==> config.mk <==
export PLATFORM = asap7
export DESIGN_NAME = ofs_fim_eth_rx_sb_channel
export DESIGN_NICKNAME = d
export VERILOG_FILES = /design/src/rtl/ofs_fim_eth_chan_pkg.sv /design/src/rtl/ofs_fim_eth_axis_skid.sv /design/src/rtl/ofs_fim_eth_rx_sb_channel.sv
export SDC_FILE = /design/constraint.sdc
export NUM_CORES = 1
export LEC_CHECK = 0
export BUFFER_PORTS_ARGS = -buffer_cell BUFx4_ASAP7_75t_R
export CORE_MARGIN = 2
export CORE_UTILIZATION = 54
export CORNER = TC
export CTS_CLUSTER_DIAMETER = 15
export DETAILED_ROUTE_END_ITERATION = 8
export HOLD_SLACK_MARGIN = 5.0
export PLACE_DENSITY = 0.8
export SETUP_SLACK_MARGIN = 15.0
export SLEW_MARGIN = 20
export SYNTH_ARGS = -nofsm -noshare
export SYNTH_HDL_FRONTEND = slang
export SYNTH_SLANG_ARGS = --single-unit
==> constraint.sdc <==
# times in ps, capacitances in fF
create_clock -name clk -period 380 [get_ports clk]
set_input_delay 0 -clock clk [delete_from_list [all_inputs] [get_ports clk]]
set_output_delay 0 -clock clk [all_outputs]
set_load 5 [all_outputs]
==> src/rtl/ofs_fim_eth_chan_pkg.sv <==
// ---------------------------------------------------------------------------
// ofs_fim_eth_chan_pkg
//   Shared definitions for the per-channel HSSI Ethernet glue.
//   - Default widths of the RX data stream, sideband words and debug counters.
//   - t_rx_beat: one RX AXI-S beat at the default widths.
//   - t_sb_word: one sideband word at the default width.
//   - rx_beat_to_string: readable rendering of a beat for simulation logs.
// ---------------------------------------------------------------------------
package ofs_fim_eth_chan_pkg;

    localparam int DEF_DATA_W = 64;
    localparam int DEF_USER_W = 8;
    localparam int DEF_SB_W   = 32;
    localparam int DEF_CNT_W  = 32;

    typedef struct packed {
        logic [DEF_DATA_W-1:0]   tdata;
        logic [DEF_DATA_W/8-1:0] tkeep;
        logic                    tlast;
        logic [DEF_USER_W-1:0]   tuser;
    } t_rx_beat;

    typedef logic [DEF_SB_W-1:0] t_sb_word;

    function automatic string rx_beat_to_string(input t_rx_beat beat);
        return $sformatf("tdata=%h tkeep=%h tlast=%0b tuser=%h",
                         beat.tdata, beat.tkeep, beat.tlast, beat.tuser);
    endfunction

endpackage

==> src/rtl/ofs_fim_eth_axis_skid.sv <==
// ---------------------------------------------------------------------------
// ofs_fim_eth_axis_skid
//   Two-entry (main + skid) AXI-S buffer with a registered upstream ready.
//   Full throughput with a 1-cycle latency when empty; the skid entry absorbs
//   the one beat that can arrive in the cycle after downstream stalls.
// Ports
//   clk, rst              clock, synchronous active-high reset
//   up_valid/up_ready     upstream handshake (up_ready is a flop output)
//   up_data [WIDTH]       upstream beat
//   dn_valid/dn_ready     downstream handshake
//   dn_data [WIDTH]       downstream beat, held while stalled
// ---------------------------------------------------------------------------
module ofs_fim_eth_axis_skid #(
    parameter int WIDTH = 81
) (
    input  logic             clk,
    input  logic             rst,
    input  logic             up_valid,
    output logic             up_ready,
    input  logic [WIDTH-1:0] up_data,
    output logic             dn_valid,
    input  logic             dn_ready,
    output logic [WIDTH-1:0] dn_data
);

    logic             main_vld;
    logic             skid_vld;
    logic             rdy;
    logic [WIDTH-1:0] main_data;
    logic [WIDTH-1:0] skid_data;

    logic push;
    logic pop;
    logic main_open;
    logic main_vld_nxt;
    logic skid_vld_nxt;
    logic load_main;
    logic load_skid;

    // Upstream can only push while the skid is empty, so a full skid never
    // coincides with a push and main refills from skid first when it drains.
    always_comb begin
        push         = up_valid & rdy;
        pop          = main_vld & dn_ready;
        main_open    = ~main_vld | pop;
        main_vld_nxt = main_vld;
        skid_vld_nxt = skid_vld;
        load_main    = 1'b0;
        load_skid    = 1'b0;
        if (main_open) begin
            main_vld_nxt = skid_vld | push;
            load_main    = skid_vld | push;
            skid_vld_nxt = 1'b0;
        end else if (push) begin
            skid_vld_nxt = 1'b1;
            load_skid    = 1'b1;
        end
    end

    always_ff @(posedge clk) begin
        if (rst) begin
            main_vld <= 1'b0;
            skid_vld <= 1'b0;
            rdy      <= 1'b0;
        end else begin
            main_vld <= main_vld_nxt;
            skid_vld <= skid_vld_nxt;
            rdy      <= ~skid_vld_nxt;
        end
    end

    always_ff @(posedge clk) begin
        if (load_main) begin
            main_data <= skid_vld ? skid_data : up_data;
        end
        if (load_skid) begin
            skid_data <= up_data;
        end
    end

    assign up_ready = rdy;
    assign dn_valid = main_vld;
    assign dn_data  = main_data;

endmodule

==> src/rtl/ofs_fim_eth_rx_sb_channel.sv <==
// ---------------------------------------------------------------------------
// ofs_fim_eth_rx_sb_channel
//   Per-channel glue between the HSSI MAC and the AFU.
//   - RX data AXI-S (MAC->AFU) through a full-throughput skid buffer.
//   - SB RX (MAC->AFU) and SB TX (AFU->MAC) sideband: one register stage each.
//   - Debug: sticky last SB RX word, delivered-frame and errored-frame counters.
// Ports
//   clk, rst                        clock, synchronous active-high reset
//   mac_rx_*                        RX stream from MAC (tvalid/tready/tdata/tkeep/tlast/tuser)
//   afu_rx_*                        RX stream to AFU, same fields
//   mac_sb_rx_tvalid/tdata          SB RX from MAC    -> afu_sb_rx_tvalid/tdata
//   afu_sb_tx_tvalid/tdata          SB TX from AFU    -> mac_sb_tx_tvalid/tdata
//   sb_rx_status                    last SB RX word seen
//   rx_pkt_cnt, rx_err_cnt          frames delivered / frames with tuser[0] on tlast
// ---------------------------------------------------------------------------
module ofs_fim_eth_rx_sb_channel
    import ofs_fim_eth_chan_pkg::*;
#(
    parameter int DATA_W = DEF_DATA_W,
    parameter int USER_W = DEF_USER_W,
    parameter int SB_W   = DEF_SB_W,
    parameter int CNT_W  = DEF_CNT_W
) (
    input  logic                clk,
    input  logic                rst,

    input  logic                mac_rx_tvalid,
    output logic                mac_rx_tready,
    input  logic [DATA_W-1:0]   mac_rx_tdata,
    input  logic [DATA_W/8-1:0] mac_rx_tkeep,
    input  logic                mac_rx_tlast,
    input  logic [USER_W-1:0]   mac_rx_tuser,

    output logic                afu_rx_tvalid,
    input  logic                afu_rx_tready,
    output logic [DATA_W-1:0]   afu_rx_tdata,
    output logic [DATA_W/8-1:0] afu_rx_tkeep,
    output logic                afu_rx_tlast,
    output logic [USER_W-1:0]   afu_rx_tuser,

    input  logic                mac_sb_rx_tvalid,
    input  logic [SB_W-1:0]     mac_sb_rx_tdata,
    output logic                afu_sb_rx_tvalid,
    output logic [SB_W-1:0]     afu_sb_rx_tdata,

    input  logic                afu_sb_tx_tvalid,
    input  logic [SB_W-1:0]     afu_sb_tx_tdata,
    output logic                mac_sb_tx_tvalid,
    output logic [SB_W-1:0]     mac_sb_tx_tdata,

    output logic [SB_W-1:0]     sb_rx_status,
    output logic [CNT_W-1:0]    rx_pkt_cnt,
    output logic [CNT_W-1:0]    rx_err_cnt
);

    localparam int BEAT_W = DATA_W + DATA_W/8 + 1 + USER_W;

    logic [BEAT_W-1:0] rx_beat_in;
    logic [BEAT_W-1:0] rx_beat_out;

    assign rx_beat_in = {mac_rx_tdata, mac_rx_tkeep, mac_rx_tlast, mac_rx_tuser};

    ofs_fim_eth_axis_skid #(
        .WIDTH (BEAT_W)
    ) u_rx_skid (
        .clk      (clk),
        .rst      (rst),
        .up_valid (mac_rx_tvalid),
        .up_ready (mac_rx_tready),
        .up_data  (rx_beat_in),
        .dn_valid (afu_rx_tvalid),
        .dn_ready (afu_rx_tready),
        .dn_data  (rx_beat_out)
    );

    assign {afu_rx_tdata, afu_rx_tkeep, afu_rx_tlast, afu_rx_tuser} = rx_beat_out;

    // ---- Sideband stage p1 ----
    logic            sb_rx_vld_p1;
    logic [SB_W-1:0] sb_rx_data_p1;
    logic            sb_tx_vld_p1;
    logic [SB_W-1:0] sb_tx_data_p1;
    logic [SB_W-1:0] sb_status;

    always_ff @(posedge clk) begin
        if (rst) begin
            sb_rx_vld_p1 <= 1'b0;
            sb_tx_vld_p1 <= 1'b0;
            sb_status    <= '0;
        end else begin
            sb_rx_vld_p1 <= mac_sb_rx_tvalid;
            sb_tx_vld_p1 <= afu_sb_tx_tvalid;
            if (mac_sb_rx_tvalid) begin
                sb_status <= mac_sb_rx_tdata;
            end
        end
    end

    always_ff @(posedge clk) begin
        if (mac_sb_rx_tvalid) begin
            sb_rx_data_p1 <= mac_sb_rx_tdata;
        end
        if (afu_sb_tx_tvalid) begin
            sb_tx_data_p1 <= afu_sb_tx_tdata;
        end
    end

    assign afu_sb_rx_tvalid = sb_rx_vld_p1;
    assign afu_sb_rx_tdata  = sb_rx_data_p1;
    assign mac_sb_tx_tvalid = sb_tx_vld_p1;
    assign mac_sb_tx_tdata  = sb_tx_data_p1;
    assign sb_rx_status     = sb_status;

    // Frames are counted where the AFU actually accepts the tlast beat.
    logic frame_done;
    assign frame_done = afu_rx_tvalid & afu_rx_tready & afu_rx_tlast;

    always_ff @(posedge clk) begin
        if (rst) begin
            rx_pkt_cnt <= '0;
            rx_err_cnt <= '0;
        end else if (frame_done) begin
            rx_pkt_cnt <= rx_pkt_cnt + CNT_W'(1);
            if (afu_rx_tuser[0]) begin
                rx_err_cnt <= rx_err_cnt + CNT_W'(1);
            end
        end
    end

endmodule

After elaboration in Yosys (flattened, before gate mapping)
Cells that the tools add are included.

Flip-flop bits (word level): 327. Bits of input ports: 151. Output and inout bits: 245. Word-level logic and storage cells: 28.

$add $sub $neg: 2. Muxes and demuxes: 6. Bitwise gates (word level): 7. Reductions and logical operators: 1.

Operators by type and width (count): $mux W81 (1); $add A32 B1 Y32 const B (2); $mux W1 (5); $and A1 B1 Y1 (3); $not A1 Y1 (2); $or A1 B1 Y1 (2); $reduce_and A2 Y1 (1).

Logic depth before layout (Yosys ltp)
Gate-level depths: netlist of the first run.

Depth after elaboration: 4. Gate-level depth with buffers: 7. Gate-level depth less buffers: 5.

Hierarchy
From an unflattened synthesis of the first run, not the netlist that was laid out.

Cell total of the unflattened synthesis: 1604. Area total of the unflattened synthesis: 206.890 um^2.

Modules (own cells, without submodules): ofs_fim_eth_axis_skid (instances 1, cells an instance 806, area an instance 105.676 um^2, sequential area each 48.114 um^2); ofs_fim_eth_rx_sb_channel (instances 1, cells an instance 798, area an instance 101.214 um^2, sequential area each 47.239 um^2).

Worst setup path before layout of the first run
Ideal clock, no wire load.

Path kind: register to register. Start point: register u_rx_skid.main_vld, in the netlist u_rx_skid.dn_valid. End point: register rx_pkt_cnt[24]. Library setup time: 20.2 ps. Arrival: 288.5 ps. Required time: 359.8 ps. Setup slack: 71.3 ps. Stages on the path, launching flop included: 8. Buffers on the path: 2. Clock period less this slack: 308.7 ps. Cells stage by stage: DFFHQNx1 OR2x2 BUFx6f OR5x1 BUFx6f OR5x2 OAI21x1 AND3x2.

Cells in the longest elaborated chain, start to end: 2.

Ends and longest elaborated chain: start: declaration (RTL line ofs_fim_eth_axis_skid.sv:26) `logic main_vld;`; start signal: assignment (RTL line ofs_fim_eth_axis_skid.sv:66) `main_vld <= main_vld_nxt;`; $and A1 B1 Y1 (2 in series) (RTL line ofs_fim_eth_rx_sb_channel.sv:116) `assign frame_done = afu_rx_tvalid & afu_rx_tready & afu_rx_tlast;`; end signal: assignment (RTL line ofs_fim_eth_rx_sb_channel.sv:123) `rx_pkt_cnt <= rx_pkt_cnt + CNT_W'(1);`; end: declaration (RTL line ofs_fim_eth_rx_sb_channel.sv:52) `output logic [CNT_W-1:0] rx_pkt_cnt,`.

Every way passes these cells. A chain may end at the register's enable or synchronous reset.

Worst setup path in the final report of the first run
Start point: register u_rx_skid.skid_vld. End point: register u_rx_skid.main_data[65], in the netlist u_rx_skid.dn_data[65].

Cells in the longest elaborated chain, start to end: 2. Elaborated cells on any way between the ends: 3. Those cells by class: 2 x mux; 1 x bitwise.

Ends and longest elaborated chain: start: declaration (RTL line ofs_fim_eth_axis_skid.sv:27) `logic skid_vld;`; start signal: assignment (RTL line ofs_fim_eth_axis_skid.sv:67) `skid_vld <= skid_vld_nxt;`; $or A1 B1 Y1 (RTL line ofs_fim_eth_axis_skid.sv:52) `load_main = skid_vld | push;`; $mux W1 (RTL line ofs_fim_eth_axis_skid.sv:50) `if (main_open) begin`; end signal: assignment (RTL line ofs_fim_eth_axis_skid.sv:74) `main_data <= skid_vld ? skid_data : up_data;`; end: declaration (RTL line ofs_fim_eth_axis_skid.sv:29) `logic [WIDTH-1:0] main_data;`.

Parallel ways exist; a longest one is shown, timed or not.

==> results by group, run 1 <==
Status
  • Status: finished clean

STA
  • Tmin final: 334.7 ps
  • Max-slew violations: 0
  • Worst hold margin: 9.872 ps
  • Setup slack after layout: 45.29 ps
  • RSZ-0062 raised after global routing: false
  • Final hold vios: 0
  • Worst slew pin tran: 220.6 ps
  • Endpoints failing setup: 0
  • Period utilization: 88.08%
  • Fmax: 2988 MHz
  • Fin Setup TNS: 0 ps
  • Rel. slew slack: 31.05%
  • Layout Skew: 6.683 ps

Synth
  • Top-area cell type share of the netlist area: 48.05%
  • Ys async rst share: 0%
  • Syn Nets: 1683
  • Yosys top cell by area: DFFHQNx1
  • Post-synth cell types: 26
  • Synth Flop Type: DFFHQNx1
  • Post-synthesis sequential area ratio: 48.05%
  • Top cells by area, synth: DFFHQNx1 (48%), OA211x2 (6.3%), INVx1 (6.0%)
  • Syn Area/Cell: 0.1295 µm²
  • Top-count cell post-synth: DFFHQNx1
  • Synth warn: 1
  • Register bit total from synthesis: 327
  • Post-synth top cells: DFFHQNx1 (327), INVx1 (274), NOR2x1 (127)
  • Gate Count Post-Synth: 1532
  • Post-Syn Area: 198.5 µm²

Power
  • Sequential power share: 44.9%
  • Peak supply drop: 3553 µV
  • Net Switching: 865.5 µW
  • Clock share of power: 27.8%
  • Sw Share: 28.85%
  • Combinational fraction of design power: 27.3%
  • Power per cell area: 9904 nW/µm²
  • P_leak: 0.2832 µW
  • Internal: 2134 µW

Worst hold path
  • Min-delay src: rst
  • WHS Path Cells: 5
  • WHS Endpoint: rx_err_cnt[17]$_SDFFE_PP0P_
  • Worst hold-check path type: input pin to flip-flop

Worst setup path
  • Top delay family on crit path: flip-flops
  • FF-to-FF setup slack: 45 ps
  • CP max stage cell: DFFHQNx3
  • Cells on worst reg2reg path: 4
  • CP Data Arrival Time: 410 ps
  • Worst r2r src: u_rx_skid.skid_vld$_SDFF_PP0_
  • Worst path max stage delay: 94 ps
  • Worst r2r dst: u_rx_skid.dn_data[65]$_DFFE_PP_
  • Startpoint types: flip-flop
  • Buf/Inv on CP: 1
  • CP Cell Sequence: OA21x2, OR2x2, BUFx6f, AOI21x1
  • Setup crit end kind: flip-flop
  • CP Data Required Time: 455 ps
  • Worst setup path category: flip-flop to flip-flop
  • CP max FO: 40

Die
  • Initial core utilization: 54.93%
  • # IOs: 396
  • Core Box Area: 361.3 µm²
  • Die Wd: 23.17 µm
  • Die span in y: 23.17 µm
  • Die ar.: 536.8 µm²
  • Num rows: 70

Clocking
  • Clock Tree Root: BUFx4
  • H-tree depth: 2
  • Clk Latency, worst-skew pair: 98 ps
  • Clock Tree Buf Depth: 3
  • CTS Hold Bufs: 415
  • Clock sink count: 327
  • Post-CTS setup buffers: 0
  • CTS tree: done
  • Cts bufs inserted: 40
  • Resized Gates After CTS: 0
  • Clk pin slew, worst setup/hold paths: 16 ps

Final layout
  • Post-route cell area: 302.9 µm²
  • Nets@finish: 2799
  • Fraction of layout cells with a size suffix above 1: 54.80%
  • Antenna diode count: 0
  • FILL cells: 1176
  • Area grow syn2layout: 52.61%

Drt
  • Final ANT Viol Nets: 0
  • M2 Wirelength: 1963 µm
  • DRT Pass-1 Iters: 4
  • M3 routed WL: 3569 µm
  • M4 wire length: 801 µm
  • Drt via density: 6.797
  • Final wirelength: 6885 µm
  • Routed vias: 19130
  • DR DRC count: 0
  • Initial drt markers: 436
  • WL per Instance: 2.446 µm

Global route
  • Vias in the first global route: 15760
  • Gr usage total: 11.79%
  • Gr ovfl total: 0
  • First-pass GRT wire length: 8270 µm
  • Largest net degree at the start of global routing: 123

Placed design
  • Pre-CTS setup slack: 50.93 ps
  • Detailed placer's ending HPWL: 3602 µm
  • GPL Wtd Cong: 0.5702
  • Buffers added on ports: 395
  • DP Area: 238.3 µm²

Run
  • # Max-Cap Violations: 0
## power groups by stage
stage	clock network (µW)	registers, µW	logic [µW]
floorplan	0	1360	384
global placement	0	1360	575
detailed placement	0	1370	579
CTS	818	1340	721
global route	864	1350	842
finish	834	1350	818
## state kept, by name, summed over array words and instances, names as in the netlist
| name | flops |
|---|---|
| mac_sb_tx_tdata | 32 |
| sb_rx_status | 32 |
| u_rx_skid.dn_data | 81 |
| u_rx_skid.skid_vld | 1 |
| afu_sb_rx_tvalid | 1 |
| u_rx_skid.skid_data | 81 |
| rx_err_cnt | 32 |
| u_rx_skid.dn_valid | 1 |
| u_rx_skid.up_ready | 1 |
| afu_sb_rx_tdata | 32 |
| mac_sb_tx_tvalid | 1 |
| rx_pkt_cnt | 32 |
## per-layer routing
metal | share of wire, % | global-route usage, %
M3 | 52 | 24.56
M6 | 0 | 0
M7 | 0 | 0
M5 | 8.0 | 4.520
M4 | 12 | 5.048
M2 | 29 | 23.36
## placed cells by master, fill, tap and decap left out, types with 4 or more instances in the layout
cell type and count:
BUFx4 400, AO21x1 116, OR5x1 14, OR3x1 48, BUFx10 5, BUFx8 36
DFFHQNx1 326, AND2x2 33, OAI21x1 28, XNOR2x2 27, BUFx2 762, AOI21x1 88
NOR2x1 127, OR4x1 40, OA21x2 36, INVx1 273, BUFx4f 9, XNOR2x1 4
AND3x1 18, NAND2x1 124, OR2x2 18, OA211x2 108, BUFx3 15
## worst register-to-register path, stage by stage, from the launching register on
cell	delay [ps]
DFFHQNx3	94
OA21x2	39
OR2x2	55
BUFx6f	52
AOI21x1	73
## final cells by class
| type | instances | area (µm²) | area share, % |
|---|---|---|---|
| tap | 140 | 4.082 | 1.348 |
| sequential | 327 | 95.38 | 31.49 |
| inverter | 275 | 12.06 | 3.981 |
| clock inverter | 2 | 0.1458 | 0.04814 |
| timing repair buffer | 1164 | 97.44 | 32.17 |
| clock buffer | 67 | 9.492 | 3.134 |
| multi-input combinational | 840 | 84.27 | 27.82 |
## stage by stage
step,total power (µW),instances,util [%]
final,3000,2815,83.83
after global placement,1938,1997,65.95
after floorplan,1740,1532,-
after global routing,3058,2815,83.83
after CTS,2875,2481,76.99
after detailed placement,1946,1997,65.95
## worst max path at each step
stage                                                from                         endpoint  slack (ps)  depth (start not counted)
after global placement         rx_pkt_cnt[3]$_SDFFE_PP0P_      rx_pkt_cnt[24]$_SDFFE_PP0P_          56                          5
final                       u_rx_skid.skid_vld$_SDFF_PP0_  u_rx_skid.dn_data[65]$_DFFE_PP_          45                          4
after CTS                      rx_pkt_cnt[3]$_SDFFE_PP0P_      rx_pkt_cnt[24]$_SDFFE_PP0P_          52                          5
after detailed placement       rx_pkt_cnt[3]$_SDFFE_PP0P_      rx_pkt_cnt[24]$_SDFFE_PP0P_          51                          5
after global routing           rx_pkt_cnt[3]$_SDFFE_PP0P_      rx_pkt_cnt[24]$_SDFFE_PP0P_          43                          5
after floorplan           u_rx_skid.dn_valid$_SDFFE_PP0P_      rx_pkt_cnt[24]$_SDFFE_PP0P_          71                          7
## cell families (layout without fill, tap and decap cells)
logic type	after synthesis	count (layout)	synth area share [%]
XOR/XNOR	31	31	2.535
flip-flops	327	327	48.05
buffers and inverters	365	1508	9.492
AO/OA/AOI/OAI	376	376	20.13
AND/OR/NAND/NOR	433	433	19.80
No activity file was read; power rests on OpenSTA's default activity.
==> inputs of run 2 (changes only) <==
--- a/config.mk
+++ b/config.mk
@@ -11,6 +11,7 @@
 export CORNER = TC
 export CTS_CLUSTER_DIAMETER = 15
 export DETAILED_ROUTE_END_ITERATION = 8
+export GPL_TIMING_DRIVEN = 0
 export HOLD_SLACK_MARGIN = 5.0
 export PLACE_DENSITY = 0.8
 export SETUP_SLACK_MARGIN = 15.0
==> run 2 against run 1 <==
  * Combinational power up 2%
  * Die area unchanged
  * Non-clock buffer count up 86
==> results by group, run 2 (same netlist as run 1, synthesis figures left out) <==
Global route
  • Vias in the first global route: 16550 (+5.0%)
  • Gr ovfl total: 0 (unchanged)
  • First-pass GRT wire length: 8779 µm (+6.2%)
  • Largest net degree at the start of global routing: 12 (-90%)
  • Gr usage total: 12.70% (+0.91 points)

STA
  • Fmax: 2952 MHz (-1.2%)
  • Max-slew violations: 0 (unchanged)
  • Tmin final: 338.8 ps (+4.083 ps)
  • Layout Skew: 7.608 ps (+0.9252 ps)
  • Period utilization: 89.16% (+1.1 points)
  • Final hold vios: 0 (unchanged)
  • Worst slew pin tran: 93.07 ps (-127.6 ps)
  • Endpoints failing setup: 0 (unchanged)
  • RSZ-0062 raised after global routing: false
  • Fin Setup TNS: 0 ps (unchanged)
  • Rel. slew slack: 70.91% (+40 points)

Status
  • Status: finished clean

Clocking
  • Clk pin slew, worst setup/hold paths: 16 ps (about the same)
  • CTS tree: done
  • Clock Tree Root: BUFx4
  • Post-CTS setup buffers: 0 (unchanged)
  • H-tree depth: 2 (unchanged)
  • Clock Tree Buf Depth: 3 (unchanged)
  • Clock sink count: 327 (unchanged)
  • Resized Gates After CTS: 0 (unchanged)
  • CTS Hold Bufs: 430 (+3.6%)
  • Clk Latency, worst-skew pair: 101 ps (+4 ps)
  • Cts bufs inserted: 40 (unchanged)

Drt
  • Final wirelength: 7335 µm (+6.5%)
  • Final ANT Viol Nets: 0 (unchanged)
  • Initial drt markers: 475 (+8.9%)
  • Drt via density: 6.881 (+1.2%)
  • Routed vias: 19950 (+4.3%)
  • DRT Pass-1 Iters: 5 (+1)
  • WL per Instance: 2.530 µm (+3.4%)
  • DR DRC count: 0 (unchanged)

Placed design
  • Detailed placer's ending HPWL: 4001 µm (+11%)
  • Buffers added on ports: 393 (-0.51%)
  • GPL Wtd Cong: 0.5804 (+1.8%)

Worst setup path
  • Worst path max stage delay: 70 ps (-25 ps)
  • CP Data Required Time: 466 ps (+11 ps)
  • Setup crit end kind: flip-flop
  • CP max stage cell: DFFHQNx1
  • FF-to-FF setup slack: 41 ps (-4 ps)
  • Cells on worst reg2reg path: 8 (+4)
  • CP Cell Sequence: OR2x2, BUFx6f, OR4x1, OR3x1, OR4x1, BUFx2, NAND2x1, BUFx2
  • Worst r2r src: u_rx_skid.dn_valid$_SDFFE_PP0P_
  • CP Capture Point: rx_err_cnt[28]$_SDFFE_PP0P_
  • Worst setup path category: flip-flop to flip-flop
  • CP max FO: 8 (-80%)
  • Worst r2r dst: rx_err_cnt[28]$_SDFFE_PP0P_
  • Crit. Startpoint: u_rx_skid.dn_valid$_SDFFE_PP0P_
  • CP Data Arrival Time: 425 ps (+15 ps)
  • Startpoint types: flip-flop

Die
  • Die ar.: 536.8 µm² (unchanged)
  • Core Box Area: 361.3 µm² (unchanged)
  • Num rows: 70 (unchanged)
  • # IOs: 396 (unchanged)
  • Die Wd: 23.17 µm (unchanged)
  • Die span in y: 23.17 µm (unchanged)
  • Initial core utilization: 54.93% (unchanged)

Final layout
  • Fraction of layout cells with a size suffix above 1: 56.11% (+1.3 points)
  • Final design utilization: 85.31% (+1.5 points)
  • Antenna diode count: 0 (unchanged)
  • FILL cells: 1227 (+4.3%)
  • Nets@finish: 2885 (+3.1%)
  • Commonest non-fill, non-tap cell in the layout: BUFx2
  • Area grow syn2layout: 55.30%
  • Most frequent cells in the layout: BUFx2 (866), BUFx4 (398), DFFHQNx1 (327)

Run
  • # Max-Cap Violations: 0 (unchanged)

Power
  • P_leak: 0.2886 µW (+1.9%)
  • Peak supply drop: 4052 µV (+14%)
  • Power per cell area: 9797 nW/µm² (-1.1%)

Worst hold path
  • Worst hold-check path type: input pin to flip-flop
run 2: changes by cell type in the layout (fill, tap and decap cells not counted), sizes merged:
cell and change:
BUF +85, INV -1
run 2: per-stage QoR:
step | instances | hold slack (ps) | cell area, µm² | setup WS, ps | power [µW]
final | 2899 | 13.69 | 308.2 | 41.21 | 3020
after global routing | 2899 | 7.706 | 308.2 | 37.94 | 3073
after CTS | 2562 | -63.64 | 283.6 | 47.23 | 2890
after global placement | 2065 | 31.57 | 242.7 | 53.13 | 1946
after detailed placement | 2065 | 31.80 | 242.7 | 49.57 | 1955
after floorplan | 1532 | 7.449 | 198.5 | 71.34 | 1740
run 2: worst min path at each step:
stage,startpoint,end,slack [ps],depth (start not counted)
CTS,mac_sb_rx_tdata[12],afu_sb_rx_tdata[12]$_DFFE_PP_,-64,4
finish,mac_sb_rx_tdata[1],afu_sb_rx_tdata[1]$_DFFE_PP_,14,8
global placement,afu_sb_tx_tdata[6],mac_sb_tx_tdata[6]$_DFFE_PP_,32,2
global route,mac_sb_rx_tdata[1],afu_sb_rx_tdata[1]$_DFFE_PP_,8,8
floorplan,afu_sb_tx_tdata[0],mac_sb_tx_tdata[0]$_DFFE_PP_,7,1
detailed placement,afu_sb_tx_tdata[9],mac_sb_tx_tdata[9]$_DFFE_PP_,32,2
run 2: where the power goes:
part	internal [µW]	switching (µW)
Sequential	1240	111
Combinational	447	386
Clock	460	378
Total	2150	874
run 2: area by class of cell:
type                       count  area, µm²  share of cell area, %
buffer                        90      6.794                  2.204
sequential                   327      95.35                  30.94
tap                          140      4.082                  1.325
clock buffer                  66      9.535                  3.094
multi-input combinational    840      84.27                  27.34
timing repair buffer        1160      96.02                  31.16
clock inverter                 1     0.1021                0.03311
inverter                     275      12.04                  3.907
run 2: critical path, delay by kind of cell (launching register included):
kind,cells,cell delay [ps]
AND/OR/NAND/NOR,5,194
flip-flops,1,70
buffers and inverters,3,60
run 2: layer usage:
metal	wire, µm	part of all wire (%)	GRT usage [%]
M3	3737	51	26.26
M4	915	12	5.322
M5	571	7.8	5.522
M2	2103	29	24.82
M6	0	0	0
M7	7	0.095	0.1366
==> inputs of run 3 (changes only) <==
--- a/config.mk
+++ b/config.mk
@@ -6,6 +6,7 @@
 export NUM_CORES = 1
 export LEC_CHECK = 0
 export BUFFER_PORTS_ARGS = -buffer_cell BUFx4_ASAP7_75t_R
+export CORE_ASPECT_RATIO = 1.2
 export CORE_MARGIN = 2
 export CORE_UTILIZATION = 54
 export CORNER = TC
==> run 3 against run 2 <==
  * Hold slack worse by 2.6 ps
  * Largest cell class unchanged
  * Critical path depth unchanged
  * Count of clock-buffer cells in the layout down 1
  * Core utilization down 0.36 points
  * Critical path type unchanged
  * Global-route usage down 0.29 points
  * Power down 0.50%
  * Non-clock buffer count down 7
  * First-iteration DRC count down 33%
  * Combinational power about the same
==> results by group, run 3 (same netlist as run 1, synthesis figures left out) <==
STA
  • Worst slew pin tran: 87.47 ps (-5.604 ps)
  • Final hold vios: 0 (unchanged)
  • Endpoints failing setup: 0 (unchanged)
  • Max-slew violations: 0 (unchanged)
  • Layout Skew: 7.060 ps (-0.5484 ps)
  • Fin Setup TNS: 0 ps (unchanged)
  • Tmin final: 346.1 ps (+7.325 ps)
  • Rel. slew slack: 72.67% (+1.8 points)
  • Period utilization: 91.08% (+1.9 points)
  • RSZ-0062 raised after global routing: false
  • Fmax: 2889 MHz (-2.1%)

Worst setup path
  • CP max FO: 8 (unchanged)
  • CP Data Arrival Time: 428 ps (+3 ps)
  • Setup crit end kind: flip-flop
  • Worst setup path category: flip-flop to flip-flop
  • CP Data Required Time: 462 ps (-4 ps)
  • CP Capture Point: rx_err_cnt[28]$_SDFFE_PP0P_
  • Cells on worst reg2reg path: 8 (unchanged)
  • Worst r2r dst: rx_err_cnt[28]$_SDFFE_PP0P_
  • FF-to-FF setup slack: 34 ps (-7 ps)
  • Startpoint types: flip-flop
  • Crit. Startpoint: u_rx_skid.dn_data[8]$_DFFE_PP_
  • Worst r2r src: u_rx_skid.dn_data[8]$_DFFE_PP_

Die
  • # IOs: 396 (unchanged)
  • Num rows: 77 (+10%)
  • Core Box Area: 362.6 µm² (+0.37%)
  • Die ar.: 537.5 µm² (+0.12%)
  • Die span in y: 25 µm (+7.9%)
  • Initial core utilization: 54.73% (-0.20 points)
  • Die Wd: 21.50 µm (-7.2%)

Drt
  • Routed vias: 19970 (+0.12%)
  • WL per Instance: 2.503 µm (-1.1%)
  • Initial drt markers: 318 (-33%)
  • DR DRC count: 0 (unchanged)
  • Final ANT Viol Nets: 0 (unchanged)
  • Drt via density: 6.875 (about the same)
  • Final wirelength: 7271 µm (-0.87%)
  • DRT Pass-1 Iters: 5 (unchanged)

Status
  • Status: finished clean

Final layout
  • Fraction of layout cells with a size suffix above 1: 55.98% (-0.13 points)
  • Antenna diode count: 0 (unchanged)
  • Final design utilization: 84.95% (-0.36 points)
  • Commonest non-fill, non-tap cell in the layout: BUFx2
  • Area grow syn2layout: 55.22% (about the same)
  • Post-Layout Cell Count: 2905 (+0.21%)
  • Most frequent cells in the layout: BUFx2 (856), BUFx4 (398), DFFHQNx1 (327)
  • Nets@finish: 2877 (-0.28%)
  • Post-route cell area: 308.0 µm² (about the same)

Placed design
  • DP Area: 243.1 µm² (+0.17%)
  • Detailed placer's ending HPWL: 3968 µm (-0.82%)
  • GPL Wtd Cong: 0.5754 (-0.86%)
  • Buffers added on ports: 393 (unchanged)
  • Placed cells: 2079 (+0.68%)

Global route
  • Vias in the first global route: 16540 (-0.042%)
  • First-pass GRT wire length: 8657 µm (-1.4%)
  • Gr ovfl total: 0 (unchanged)
  • Gr usage total: 12.41% (-0.29 points)
  • Largest net degree at the start of global routing: 12 (unchanged)

Power
  • P_leak: 0.2876 µW (-0.32%)
  • Power per cell area: 9753 nW/µm² (-0.45%)
  • Peak supply drop: 3554 µV (-12%)

Clocking
  • Clock Tree Buf Depth: 3 (unchanged)
  • Clk pin slew, worst setup/hold paths: 16 ps (about the same)
  • Post-CTS setup buffers: 0 (unchanged)
  • CTS tree: done
  • Clock sink count: 327 (unchanged)
  • Clk Latency, worst-skew pair: 98 ps (-3 ps)
  • Cts bufs inserted: 39 (-2.5%)
  • H-tree depth: 2 (unchanged)
  • Clock Tree Root: BUFx4

Worst hold path
  • WHS Path Cells: 6 (-2)
  • Worst hold-check path type: input pin to flip-flop

Run
  • # Max-Cap Violations: 0 (unchanged)
==> run 3: layout make-up <==
class                   instances  area, µm²
plain buffers                  90      6.794
fillers                      1202      54.57
flip-flops and latches        327      95.35
inverters                     275      12.04
clock buffers                  65      9.258
repair buffers               1153      95.51
well taps                     154      4.491
multi-input cells             840      84.27
clock inverters                 1     0.3208
==> run 3: worst max-delay path, stage by stage (launching register included) <==
cell	delay [ps]
DFFHQNx1	67
OR2x2	34
BUFx6f	20
OR4x1	61
OR3x1	52
OR4x1	43
BUFx2	21
NAND2x1	10
BUFx2	19
==> run 3: metrics by stage <==
step | hold slack [ps] | total power (µW) | setup slack (ps)
after floorplan | 7.449 | 1740 | 71.34
after CTS | -59.92 | 2875 | 42.80
after detailed placement | 31.90 | 1954 | 49.72
after global placement | 31.57 | 1945 | 50.51
final | 11.08 | 3004 | 33.88
after global routing | 4.692 | 3061 | 31.22
==> run 3: timing repair <==
| item | in CTS | in global routing |
|---|---|---|
| hold buffers | 430 | 330 |
| hold endpoints to repair | 289 | 267 |
| resized for setup | 0 | 0 |
==> run 3: worst min-delay path by stage <==
stage               slack, ps                 from                            end
finish                     11     mac_sb_rx_tvalid   sb_rx_status[4]$_SDFFE_PP0P_
global route                5     mac_sb_rx_tvalid   sb_rx_status[4]$_SDFFE_PP0P_
CTS                       -60  mac_sb_rx_tdata[21]  afu_sb_rx_tdata[21]$_DFFE_PP_
detailed placement         32  afu_sb_tx_tdata[11]  mac_sb_tx_tdata[11]$_DFFE_PP_
global placement           32   afu_sb_tx_tdata[0]   mac_sb_tx_tdata[0]$_DFFE_PP_
floorplan                   7   afu_sb_tx_tdata[0]   mac_sb_tx_tdata[0]$_DFFE_PP_
==> run 3: layer usage <==
layer | wire [µm] | vias up | global-route usage (%) | part of all wire (%)
M7 | 10 | - | 0 | 0.14
M6 | 1 | 12 | 0 | 0.014
M5 | 468 | 12 | 4.344 | 6.4
M4 | 928 | 408 | 5.387 | 13
M3 | 3763 | 1765 | 26.46 | 52
M2 | 2097 | 10450 | 24.31 | 29
M1 | - | 7322 | - | -
==> run 3: power by group <==
group          switching, µW  internal (µW)  leakage (µW)  total (µW)
sequential               112           1240        0.0741        1350
clock                    379            443        0.0121         822
combinational            387            446         0.201         833
total                    877           2130         0.288        3000
